[src/rtl/gray_enc_pkg.sv]
// Shared types and default sizing for the Gray-coded rotary encoder tracker.
package gray_enc_pkg;

  localparam int unsigned DEF_WIDTH         = 4;
  localparam int unsigned DEF_STABLE_CYCLES = 3;
  localparam int unsigned DEF_TURN_W        = 8;

  // Tracker modes: waiting for enable, waiting for the first stable code, tracking.
  typedef enum logic [1:0] {
    IDLE    = 2'd0,
    ACQUIRE = 2'd1,
    TRACK   = 2'd2
  } state_t;

endpackage

[src/rtl/gray_enc_to_bin.sv]
// Combinational Gray-to-binary converter: each binary bit is the XOR of all
// Gray bits at and above it, which unrolls b[i] = b[i+1] ^ g[i].
module gray_to_bin_n #(
  parameter int unsigned WIDTH = 4
) (
  input  logic [WIDTH-1:0] gray,
  output logic [WIDTH-1:0] bin
);

  // One reduction-XOR per output bit; no ripple through intermediate outputs.
  for (genvar i = 0; i < WIDTH; i++) begin : g_bit
    assign bin[i] = ^gray[WIDTH-1:i];
  end

endmodule

[src/rtl/gray_encoder_tracker.sv]
// Absolute Gray encoder tracker: synchronise, debounce, convert to binary,
// classify each accepted change and keep a signed multi-turn count.
module gray_encoder_tracker
  import gray_enc_pkg::*;
#(
  parameter int unsigned WIDTH         = DEF_WIDTH,
  parameter int unsigned STABLE_CYCLES = DEF_STABLE_CYCLES,
  parameter int unsigned TURN_W        = DEF_TURN_W
) (
  input  logic              clk,
  input  logic              rst_n,
  input  logic              en,
  input  logic              clear,
  input  logic [WIDTH-1:0]  gray_in,
  output logic [WIDTH-1:0]  pos_bin,
  output logic [TURN_W-1:0] turns,
  output logic              valid,
  output logic              step_up,
  output logic              step_dn,
  output logic              err_jump
);

  localparam int unsigned      CNT_W    = $clog2(STABLE_CYCLES + 1);
  localparam logic [CNT_W-1:0] CNT_FULL = CNT_W'(STABLE_CYCLES);
  localparam logic [WIDTH-1:0] POS_MAX  = '1;
  localparam logic [WIDTH-1:0] POS_ONE  = WIDTH'(1);

  logic [WIDTH-1:0]  s1, s2;
  logic [CNT_W-1:0]  cnt;
  logic              stable;
  logic [WIDTH-1:0]  cand_bin;
  logic [WIDTH-1:0]  delta;
  state_t            state, next_state;
  logic [WIDTH-1:0]  pos_bin_d;
  logic [TURN_W-1:0] turns_d;
  logic              valid_d, step_up_d, step_dn_d, err_jump_d;

  // Synchroniser and debounce counter; the counter is held at zero while
  // disabled and on the IDLE->ACQUIRE edge so every acquisition sees a full window.
  always_ff @(posedge clk) begin
    // NOTE: non-blocking assignments so s2 takes the old s1, not the new one.
    if (!rst_n) begin
      s1  <= '0;
      s2  <= '0;
      cnt <= '0;
    end else begin
      s1 <= gray_in;
      s2 <= s1;
      if (!en || state == IDLE) begin
        cnt <= '0;
      end else if (s1 != s2) begin
        cnt <= CNT_W'(1);
      end else if (cnt != CNT_FULL) begin
        cnt <= cnt + CNT_W'(1);
      end
    end
  end

  assign stable = (cnt == CNT_FULL);

  gray_to_bin_n #(.WIDTH(WIDTH)) u_g2b (
    .gray (s2),
    .bin  (cand_bin)
  );

  assign delta = cand_bin - pos_bin;

  // Next-state, position, turn count and event pulses.
  always_comb begin
    // NOTE: every output gets a default first, so no path can infer a latch.
    next_state = state;
    pos_bin_d  = pos_bin;
    turns_d    = turns;
    valid_d    = valid;
    step_up_d  = 1'b0;
    step_dn_d  = 1'b0;
    err_jump_d = 1'b0;

    if (!en) begin
      next_state = IDLE;
      valid_d    = 1'b0;
    end else begin
      unique case (state)
        IDLE: begin
          next_state = ACQUIRE;
          valid_d    = 1'b0;
        end
        ACQUIRE: begin
          if (stable) begin
            pos_bin_d  = cand_bin;
            valid_d    = 1'b1;
            next_state = TRACK;
          end
        end
        TRACK: begin
          if (stable && cand_bin != pos_bin) begin
            pos_bin_d = cand_bin;
            if (delta == POS_ONE) begin
              step_up_d = 1'b1;
              if (pos_bin == POS_MAX) turns_d = turns + TURN_W'(1);
            end else if (delta == POS_MAX) begin
              step_dn_d = 1'b1;
              if (pos_bin == '0) turns_d = turns - TURN_W'(1);
            end else begin
              err_jump_d = 1'b1;
            end
          end
        end
        default: next_state = IDLE;
      endcase
    end

    // Clearing beats a coincident wrap; the step pulse is unaffected.
    if (clear) turns_d = '0;
  end

  // State register and registered outputs, all updating on the same edge.
  always_ff @(posedge clk) begin
    if (!rst_n) begin
      state    <= IDLE;
      pos_bin  <= '0;
      turns    <= '0;
      valid    <= 1'b0;
      step_up  <= 1'b0;
      step_dn  <= 1'b0;
      err_jump <= 1'b0;
    end else begin
      state    <= next_state;
      pos_bin  <= pos_bin_d;
      turns    <= turns_d;
      valid    <= valid_d;
      step_up  <= step_up_d;
      step_dn  <= step_dn_d;
      err_jump <= err_jump_d;
    end
  end

endmodule
[config.mk]
export PLATFORM = asap7
export DESIGN_NAME = gray_encoder_tracker
export DESIGN_NICKNAME = d
export VERILOG_FILES = /design/src/rtl/gray_enc_pkg.sv /design/src/rtl/gray_enc_to_bin.sv /design/src/rtl/gray_encoder_tracker.sv
export SDC_FILE = /design/constraint.sdc
export NUM_CORES = 1
export LEC_CHECK = 0
export BUFFER_PORTS_ARGS = -buffer_cell BUFx3_ASAP7_75t_R
export CAP_MARGIN = 40
export CORE_ASPECT_RATIO = 0.7
export CORE_MARGIN = 1
export CORE_UTILIZATION = 40
export CORNER = TC
export CTS_CLUSTER_SIZE = 24
export DETAILED_ROUTE_END_ITERATION = 16
export GPL_TIMING_DRIVEN = 0
export SYNTH_ARGS = -nofsm -noshare
export SYNTH_HDL_FRONTEND = slang
export SYNTH_HIERARCHICAL = 1
export SYNTH_MINIMUM_KEEP_SIZE = 0
export SYNTH_SLANG_ARGS = --single-unit
[constraint.sdc]
# times in ps, capacitances in fF
create_clock -name clk -period 730 [get_ports clk]
set_clock_uncertainty 5 [all_clocks]
set_input_delay 146 -clock clk [delete_from_list [all_inputs] [get_ports clk]]
set_output_delay 146 -clock clk [all_outputs]
set_load 5 [all_outputs]
---- Word-level counts from Yosys, hierarchy flattened ----
Cells that the tools add are included.
operators by class
  add/sub/neg operators ................... 4
  mux-type cells .......................... 16
  equal/unequal tests ..................... 12
  reductions and logical operators ........ 23
  bitwise operators ....................... 4
operators by type and width
  kind                                                                 count
  8-bit two-way mux                                                    4
  2-bit nonzero test                                                   5
  8-bit by 1-bit adder with 8-bit output (second input constant)       1
  4-bit == test (second input constant)                                2
  4-bit two-way mux                                                    2
  4-bit != test                                                        2
  4-bit case mux with 2 select lines                                   1
  4-bit AND reduction                                                  2
  8-bit by 1-bit subtractor with 8-bit output (second input constant)  1
  1-bit two-way mux                                                    6
  2-bit != test (second input constant)                                3
  2-bit case mux with 3 select lines                                   1
  2-bit AND reduction                                                  3
  6-bit AND reduction                                                  1
  5-bit OR reduction                                                   1
  2-bit == test (second input constant)                                2
  4-bit by 1-bit == test with 1-bit output (second input constant)     1
  4-bit logical NOT                                                    1
  1-bit NOT                                                            4
  2-bit OR reduction                                                   2
  4-bit XOR reduction                                                  1
  4-bit subtractor                                                     1
  3-bit OR reduction                                                   1
  3-bit XOR reduction                                                  1
  10 further kinds                                                     10
word-level totals
  flip-flop bits (word level) ............. 28
  bits of input ports ..................... 8
  word-level logic and storage cells ...... 70
  output and inout bits ................... 16

---- Longest topological paths before layout ----
Gate-level depths: netlist (run 1).
  depth after elaboration ................. 5
  depth in mapped cells ................... 16
  mapped depth without buffers ............ 15

---- Modules after synthesis ----
Netlist (run 1), hierarchy kept.
modules (own cells, without submodules)
  module                area each (um2)  instances  cells an instance
  gray_encoder_tracker  22.424           1          172
  gray_to_bin_n         0.744            1          5

---- Worst setup path before layout (run 1) ----
No wires, ideal clock.
  path kind ............................... reg-to-reg
  from .................................... register s2[3]
  to ...................................... register turns[6]
  slack ................................... 207.5 ps
  arrival ................................. 497.2 ps
  setup time .............................. 20.2 ps
  stages on the path, launching flop included .. 17
  cells stage by stage .................... DFFHQNx1 -> INVx1 -> XOR2x2 -> XNOR2x1 -> OR2x2 -> FAx1 -> XOR2x2 -> OR3x1 -> BUFx6f -> NOR2x1 -> FAx1 -> INVx1 -> OR5x1 -> OR3x1 -> OA21x2 -> OAI21x1 -> AND3x2
on the way
  word-level cells in the longest chain between the ends .. 5
  elaborated cells between the ends (all ways) .. 13
  those cells by class .................... add/sub: 1; eq/ne: 4; mux: 1; reduce/logical: 7
RTL lines
  what                                                                                                    line                                                     source
  start, declared                                                                                         gray_encoder_tracker.sv:28                               logic [WIDTH-1:0] s1, s2;
  start signal, assigned                                                                                  gray_encoder_tracker.sv:44                               s2 <= '0;
  start signal, assigned                                                                                  gray_encoder_tracker.sv:48                               s2 <= s1;
  2-bit XOR reduction *                                                                                   gray_enc_to_bin.sv:12                                    assign bin[i] = ^gray[WIDTH-1:i];
  via cand_bin[2]                                                                                         gray_encoder_tracker.sv:31                               logic [WIDTH-1:0] cand_bin;
  4-bit subtractor                                                                                        gray_encoder_tracker.sv:66                               assign delta = cand_bin - pos_bin;
  4-bit by 1-bit == test with 1-bit output / 4-bit == test (equally long branches)                        gray_encoder_tracker.sv:98, gray_encoder_tracker.sv:101
  2-bit by 1-bit != test with 1-bit output (no source line) / 2-bit nonzero test (equally long branches)  n/a
  6-bit AND reduction (no source line)                                                                    n/a
  end signal, assigned                                                                                    gray_encoder_tracker.sv:130                              turns <= turns_d;
  end, declared                                                                                           gray_encoder_tracker.sv:16                               output logic [TURN_W-1:0] turns,
The timed path passes the listed nets; every way through them passes the cells marked *.
A chain may end at the register's enable or synchronous reset.

---- Final worst setup path (run 1) ----
Same ends and word-level chain as after synthesis.

==> out/results.tsv, run 1 <==
metric	value	unit
path_max_fanout	9	
rows	23	
grt_pass1_wl	629	um
yosysWarnings	33	
grt_overflow_total	0	
period_needed	561	ps
portBuffers	23	
cts_resized	0	
core-area	56.0	um2
final_nets	215	
cts-root-buf	BUFx2	
wl_per_cell	1.46	um
hold_start	valid	
synth.most_common_cell	DFFHQNx1	
cp-start-kind	flip-flop	
synth_area_leaders	DFFHQNx1 35%, INVx1 5.1%, XNOR2x2 4.8%, XOR2x2 4.8%, OR3x1 4.5%	
die_h	8.37	um
status	completed	
hpwlAfterDp	292	um
cts_buffers	3	
grt_use_total	5.20	%
clockBufferDepth	2	
max-cap-violations	0	
p_leak	26.6	nW
ant_nets	0	
total_power	0.0788	mW
cts_max_level	1	
path_class	reg -> reg	
synth_top_area_share	35.2	%
seq_area_frac_synth	35.2	%
yosysTopAreaCell	DFFHQNx1	
synth_simple_gate_area_share	26.9	%
timing.setup.tns	0	ps
worstSetupEndpointType	flip-flop	
tightestPinTransition	66.7	ps
clock-sinks	28	
syn-num-nets	187	
cp.arrival	599	ps
synth-main-ff-cell	DFFHQNx1	
finalInstanceArea	26.8	um2
dpl-instance-area	26.5	um2
clock_latency	54	ps
dr.pass1.iters	2	
die-area	92.8	um2
ff2ff_path_depth	16	
r2r_start	s2[3]	
post-cts-setup-buffers	0	
netlist_instances	177	
max_freq	1.78	GHz
ys_types	32	
wl_m3	175	um
rsz0062_at_grt	false	
num_vias	1503	
synthToLayoutAreaGrowth	15.7	%
grt_max_degree	17	
grt_pass1_vias	1451	
drc	0	
whs_path_depth	1	
hold_path_class	reg -> reg	
slew_violations	0	
start_util	41.4	%
synth_comb_area_leader	simple AND/OR/NAND/NOR gates	
crit_required	768	ps
min_to	valid	
setup_viol	0	
synth_compound_area_share	14.1	%
drtIter0Drc	40	
period_share	76.8	%
cts_tree	built	
synth_fa_ha_area_share	1.76	%
slew-limit-headroom	79.2	%
powerDensity	2940	nW/um2
async_flop_share	0	%
drt-vias-per-instance	6.01	
r2r_end	turns[6]	
crit_start	s2[3]	
die_x	11.1	um
io_pins	24	
drive_gt1_share	37.3	%
ys_ff_latch	28	
drt-m2-wl	153	um
diodes	0	
wl	365	um
synth_commonest_cells	28 x DFFHQNx1, 27 x INVx1, 12 x OR3x1, 11 x NAND2x1, 10 x NOR2x1	
path_clk_slew	47	ps
reg2reg_slack	169	ps
gp_routability_congestion	0.503	
route.m4.wl	27	um
hold_viol	0	
ir_drop	1320	uV
syn-cell-area	23.2	um2
ctsHoldBuffers	0	
synth-xor-area-share	12.7	%
postSynthAreaPerCell	0.131	um2
## how the worst max path moves through the flow
stage / cells past startpoint / endpoint
after global routing: 16 / turns[6]
after detailed placement: 16 / turns[6]
after CTS: 16 / turns[6]
after floorplan: 16 / turns[6]
after global placement: 16 / turns[6]
final: 16 / turns[6]
## cell usage in the layout (no fill, tap or decap)
master / count
NOR2x1: 10
INVx1: 27
NOR3x1: 1
NAND2x1: 11
INVx3: 1
AND5x1: 1
AND2x2: 9
BUFx3: 25
AOI21x1: 3
BUFx6f: 3
AND3x2: 4
AND3x1: 4
AO211x2: 1
OR5x1: 4
OR2x2: 2
FAx1: 2
XNOR2x1: 3
AO21x1: 2
AO21x2: 1
OR3x1: 12
AO221x1: 2
AND4x1: 2
BUFx2: 8
OA21x2: 3
XOR2x2: 7
DFFHQNx1: 28
XOR2x1: 1
OAI21x1: 6
OR4x1: 5
XNOR2x2: 7
AOI211x1: 3
OA211x2: 5
NAND3x1: 1
## stage by stage
step           instances  util [%]  hold WS, ps  worst slack (ps)
2_1_floorplan        177         -         47.1               208
3_3_place_gp         246      47.4         49.4               177
3_5_place_dp         246      47.4         49.2               171
4_1_cts              250      47.9         48.6               166
5_1_grt              250      47.9         48.9               146
6_report             250      47.9         47.7               169
## critical path: stages (launching register included)
cell      delay (ps)
DFFHQNx1          65
INVx1             15
XOR2x2            52
XNOR2x1           37
OR2x2             31
FAx1              18
XOR2x2            40
OR3x1             18
BUFx6f            21
NOR2x1            31
FAx1              46
INVx1             27
OR5x1             49
OR3x1             30
OA21x2            20
OAI21x1           13
AND3x2            29
## flip-flops by register name, indices dropped and copies added (netlist names)
register / cells
s2: 4
err_jump: 1
s1: 4
state: 2
turns: 8
step_up: 1
valid: 1
cnt: 2
pos_bin: 4
step_dn: 1
## cells by family after synthesis
family | Yosys count
adders and majority gates | 2
and+or+nand+nor | 66
AOI/OAI and AO/OA | 26
xor gates and xnor gates | 18
buffers and inverters | 37
DFF | 28
## layer usage
layer	part of all wire (%)	global-route usage [%]
M3	48	10.3
M4	7.4	2.21
M2	42	11.6
M6	0	0
M5	2.7	1.13
M7	0	0
## where the power goes
group	leakage [nW]	total (mW)	internal, mW	switching (mW)
Sequential	6.19	0.0463	0.0456	0.000746
Combinational	20.1	0.0134	0.00655	0.00686
Clock	0.281	0.0190	0.00491	0.0141
Total	26.6	0.0788	0.0570	0.0217
## layout make-up
class / instances / area [um2]
buffer: 10 / 0.977
clock buffer: 3 / 0.219
clock inverter: 1 / 0.0729
fill: 287 / 29.2
inverter: 27 / 1.18
multi-input combinational: 112 / 12.8
sequential: 28 / 8.16
tap: 46 / 1.34
timing repair buffer: 23 / 2.01
(Power assumes the default switching activity.)
==> inputs of run 2 (changes only) <==
Clock period 730 ps to 560 ps, I/O delays scaled along.
==> run 2 against run 1 <==
Effect of this change:
- combinational power is 33% higher
- utilization is 0.26 points higher
- setup slack worse by 150 ps
- largest cell class unchanged
- largest power group unchanged
- highest routed layer unchanged
==> out/results.tsv, run 2 (synthesized netlist as in run 1, its figures left out) <==
metric	value	unit
status	completed	
powerDensity	3820	nW/um2
num_vias	1504	
whs_path_depth	1	
ctsHoldBuffers	0	
largest_reg_flops	8	
hpwlAfterDp	292	um
grt_pass1_vias	1458	
worstSetupEndpointType	flip-flop	
ff2ff_path_depth	16	
min_to	valid	
fin_util	48.1	%
wl_m3	175	um
die_h	8.37	um
hold_viol	0	
slew_violations	0	
fin_cells	251	
register_area	8.16	um2
clock-sinks	28	
cts_tree	built	
clock_latency	53	ps
path_cells	INVx1, XOR2x2, XNOR2x1, OR2x2, FAx1, XOR2x2, OR3x1, BUFx6f, NOR2x2, FAx1, INVx1, OR5x1, OR3x1, OA21x2, OAI21x1, AND3x2	
gp_routability_congestion	0.503	
grt_use_total	5.18	%
clockBufferDepth	2	
dr.pass1.iters	2	
regMostFlops	turns	
die_x	11.1	um
setup_viol	0	
final_nets	216	
period_share	96.0	%
tightestPinTransition	66.6	ps
total_power	0.103	mW
slowest_stage	DFFHQNx1	
grt_overflow_total	0	
cts-root-buf	BUFx2	
grt_max_degree	17	
start_util	41.4	%
worst_hold_slack	47.7	ps
drive_gt1_share	38.0	%
drt-vias-per-instance	5.99	
max_freq	1.86	GHz
final_common_cell	DFFHQNx1	
period_needed	538	ps
cp.depth	16	
wl	368	um
cts_max_level	1	
core-area	56.0	um2
dpl-instance-area	26.5	um2
slew-limit-headroom	79.2	%
crit_start	s2[3]	
io_pins	24	
route.m4.wl	28	um
r2r_start	s2[3]	
cp-start-kind	flip-flop	
critical_path.top_delay_family	simple AND/OR/NAND/NOR gates	
p_leak	26.8	nW
drtIter0Drc	33	
portBuffers	23	
die-area	92.8	um2
reg2reg_slack	22	ps
r2r_end	turns[6]	
ant_nets	0	
multi_input_area	12.9	um2
crit_required	597	ps
worst-path-buf-inv	3	
hold_path_class	reg -> reg	
path_clk_slew	47	ps
rsz0062_at_grt	false	
hold_start	valid	
final_cell_mix	28 x DFFHQNx1, 27 x INVx1, 26 x BUFx3	
grt_pass1_wl	628	um
dpl.cell_count	246	
final.fill_count	287	
path_max_fanout	9	
cts_buffers	3	
synthToLayoutAreaGrowth	16.4	%
layout_setup_ws	22.5	ps
diodes	0	
cp.arrival	575	ps
drc	0	
finalInstanceArea	27.0	um2
ir_drop	1720	uV
path_class	reg -> reg	
max-cap-violations	0	
pre_cts_ws	1.05	ps
rows	23	
wl_per_cell	1.47	um
max_stage_delay	65	ps
timing.setup.tns	0	ps
drt-m2-wl	155	um
run 2: layout make-up:
cell class	instances	area share, %
Multi-Input combinational cell	112	47.9
Sequential cell	28	30.3
Clock inverter	1	0.270
Timing Repair Buffer	24	7.79
Buffer	10	3.62
Tap cell	46	4.98
Clock buffer	3	0.811
Inverter	27	4.38
run 2: per-layer routing:
metal	GRT usage, %	share of wire (%)
M2	11.6	42
M3	10.2	48
M4	2.21	7.6
M5	1.13	2.4
M6	0	0
M7	0	0
run 2: how the worst max path moves through the flow:
stage	to	slack (ps)
6_report	turns[6]	22
5_1_grt	turns[6]	5
4_1_cts	turns[6]	5
3_5_place_dp	turns[6]	1
3_3_place_gp	turns[6]	7
2_1_floorplan	turns[6]	38
run 2: what timing repair did:
item,4_1_cts,5_1_grt
hold endpoints to repair,0,0
pin swaps,1,0
setup buffers,1,0
setup endpoints to repair,1,1
gates resized for setup,0,1
run 2: power breakdown:
| part | leakage (nW) | internal, mW | total (mW) | switching (mW) |
|---|---|---|---|---|
| sequential | 6.19 | 0.0594 | 0.0604 | 0.000972 |
| combinational | 20.3 | 0.00862 | 0.0178 | 0.00914 |
| clock | 0.281 | 0.00640 | 0.0247 | 0.0183 |
| total | 26.8 | 0.0744 | 0.103 | 0.0284 |
==> inputs of run 3 (changes only) <==
Settings changed: REMOVE_ABC_BUFFERS set to 1.
==> run 3 against run 2 <==
Effect of this change:
- sequential power about the same
- design area decreased by 2.3%
- first-iteration DRC count decreased by 9.1%
- combinational power increased by 2%
- setup slack improved by 15 ps
- critical path type unchanged
- critical endpoint unchanged
- largest cell class unchanged
==> out/results.tsv, run 3 (synthesized netlist as in run 1, its figures left out) <==
metric	value	unit
path_max_fanout	12	
num_vias	1508	
cp.arrival	561	ps
rsz0062_at_grt	false	
slowest_stage	DFFHQNx1	
seqPwrFrac	58.2	%
ir_drop	1610	uV
io_pins	24	
ant_nets	0	
clock-sinks	28	
largest_reg_flops	8	
gp_routability_congestion	0.514	
cts_buffers	3	
cp-start-kind	flip-flop	
p_sw_share	27.9	%
drive_gt1_share	36.7	%
die_h	8.37	um
worstSetupEndpointType	flip-flop	
hpwlAfterDp	285	um
cts_tree	built	
start_util	41.4	%
r2r_start	s2[3]	
grt_overflow_total	0	
wl	369	um
die_x	11.1	um
portBuffers	23	
drt-vias-per-instance	6.16	
rows	23	
path_cells	INVx1, XOR2x2, XOR2x1, AOI211x1, AO211x2, XOR2x2, NOR2x2, FAx1, INVx1, OR5x1, OR3x1, OA21x2, OAI21x1, AND3x2	
path_clk_slew	49	ps
wl_per_cell	1.51	um
hold_viol	0	
grt_use_total	5.08	%
path_class	reg -> reg	
clock_latency	53	ps
drc	0	
dr.pass1.iters	4	
diodes	0	
die-area	92.8	um2
drtIter0Drc	30	
crit_required	598	ps
dpl-instance-area	25.5	um2
p_leak	25.3	nW
grt_pass1_vias	1409	
crit_start	s2[3]	
cts-root-buf	BUFx2	
pwr-share-comb	17.5	%
slew_violations	0	
tightestPinTransition	87.5	ps
synthToLayoutAreaGrowth	13.7	%
period_needed	523	ps
status	completed	
grt_max_degree	17	
max_stage_delay	65	ps
worst_hold_slack	49.3	ps
slew-limit-headroom	72.6	%
final_cell_mix	28 x DFFHQNx1, 28 x BUFx3, 27 x INVx1	
grt_pass1_wl	605	um
period_share	93.4	%
cts_max_level	1	
p_clk_share	24.2	%
p_sw	0.0289	mW
core-area	56.0	um2
powerDensity	3940	nW/um2
clockBufferDepth	2	
internal_power	0.0748	mW
max-cap-violations	0	
setup_viol	0	
hold_path_class	reg -> reg	
timing.setup.tns	0	ps
max_freq	1.91	GHz
final_nets	210	
hold_start	valid	
finalInstanceArea	26.3	um2
regMostFlops	turns	
-- run 3: cell types whose count changed in the layout (fill, tap and decap cells not counted), sizes merged --
cell / change
BUF: -6
-- run 3: final timing paths --
check	slack (ps)	cells after the start	end
max	37	14	turns[6]
min reg2reg	49	1	valid
min	49	1	valid
max reg2reg	37	14	turns[6]
-- run 3: worst max-delay path: cells and delay by family (launching register included) --
family          cells  cell delay [ps]
xor+xnor            3              143
simple gates        4              132
compound gates      4               90
flops               1               65
buf+inv             2               44
fa+ha+maj           1               30
-- run 3: cell type report --
cell class	instances	area (um2)
clock inverters	1	0.0729
repair buffers	28	2.45
multi-input cells	112	12.9
inverters	27	1.18
flip-flops and latches	28	8.16
clock buffers	3	0.219
well taps	46	1.34
fillers	307	29.7
-- run 3: what timing repair did --
item	in CTS	in global routing
setup endpoints to repair	2	1
pin swaps	3	3
setup buffers	3	2
hold buffers	0	0
resized for setup	2	0
cloned	0	0
-- run 3: metrics by stage --
| step | std cells | power [mW] | utilization, % | setup slack, ps |
|---|---|---|---|---|
| after global routing | 245 | 0.107 | 47.0 | 15.3 |
| after global placement | 236 | 0.0791 | 45.6 | -23.9 |
| after detailed placement | 236 | 0.0794 | 45.6 | -29.0 |
| final | 245 | 0.104 | 47.0 | 37.1 |
| after CTS | 243 | 0.104 | 46.7 | 10.1 |
| after floorplan | 167 | 0.0765 | - | 15.3 |
-- run 3: per-layer routing --
layer / wire length [um] / GRT usage (%)
M2: 163 / 11.1
M3: 166 / 10.1
M4: 27 / 2.08
M5: 12 / 1.42
M6: 0 / 0
M7: 0 / 0
-- run 3: power groups by stage --
| stage | clock network, mW | registers (mW) | logic [mW] |
|---|---|---|---|
| floorplan | 0 | 0.0630 | 0.0135 |
| global placement | 0 | 0.0631 | 0.0160 |
| detailed placement | 0 | 0.0631 | 0.0163 |
| CTS | 0.0257 | 0.0604 | 0.0179 |
| global route | 0.0274 | 0.0605 | 0.0190 |
| finish | 0.0251 | 0.0604 | 0.0182 |
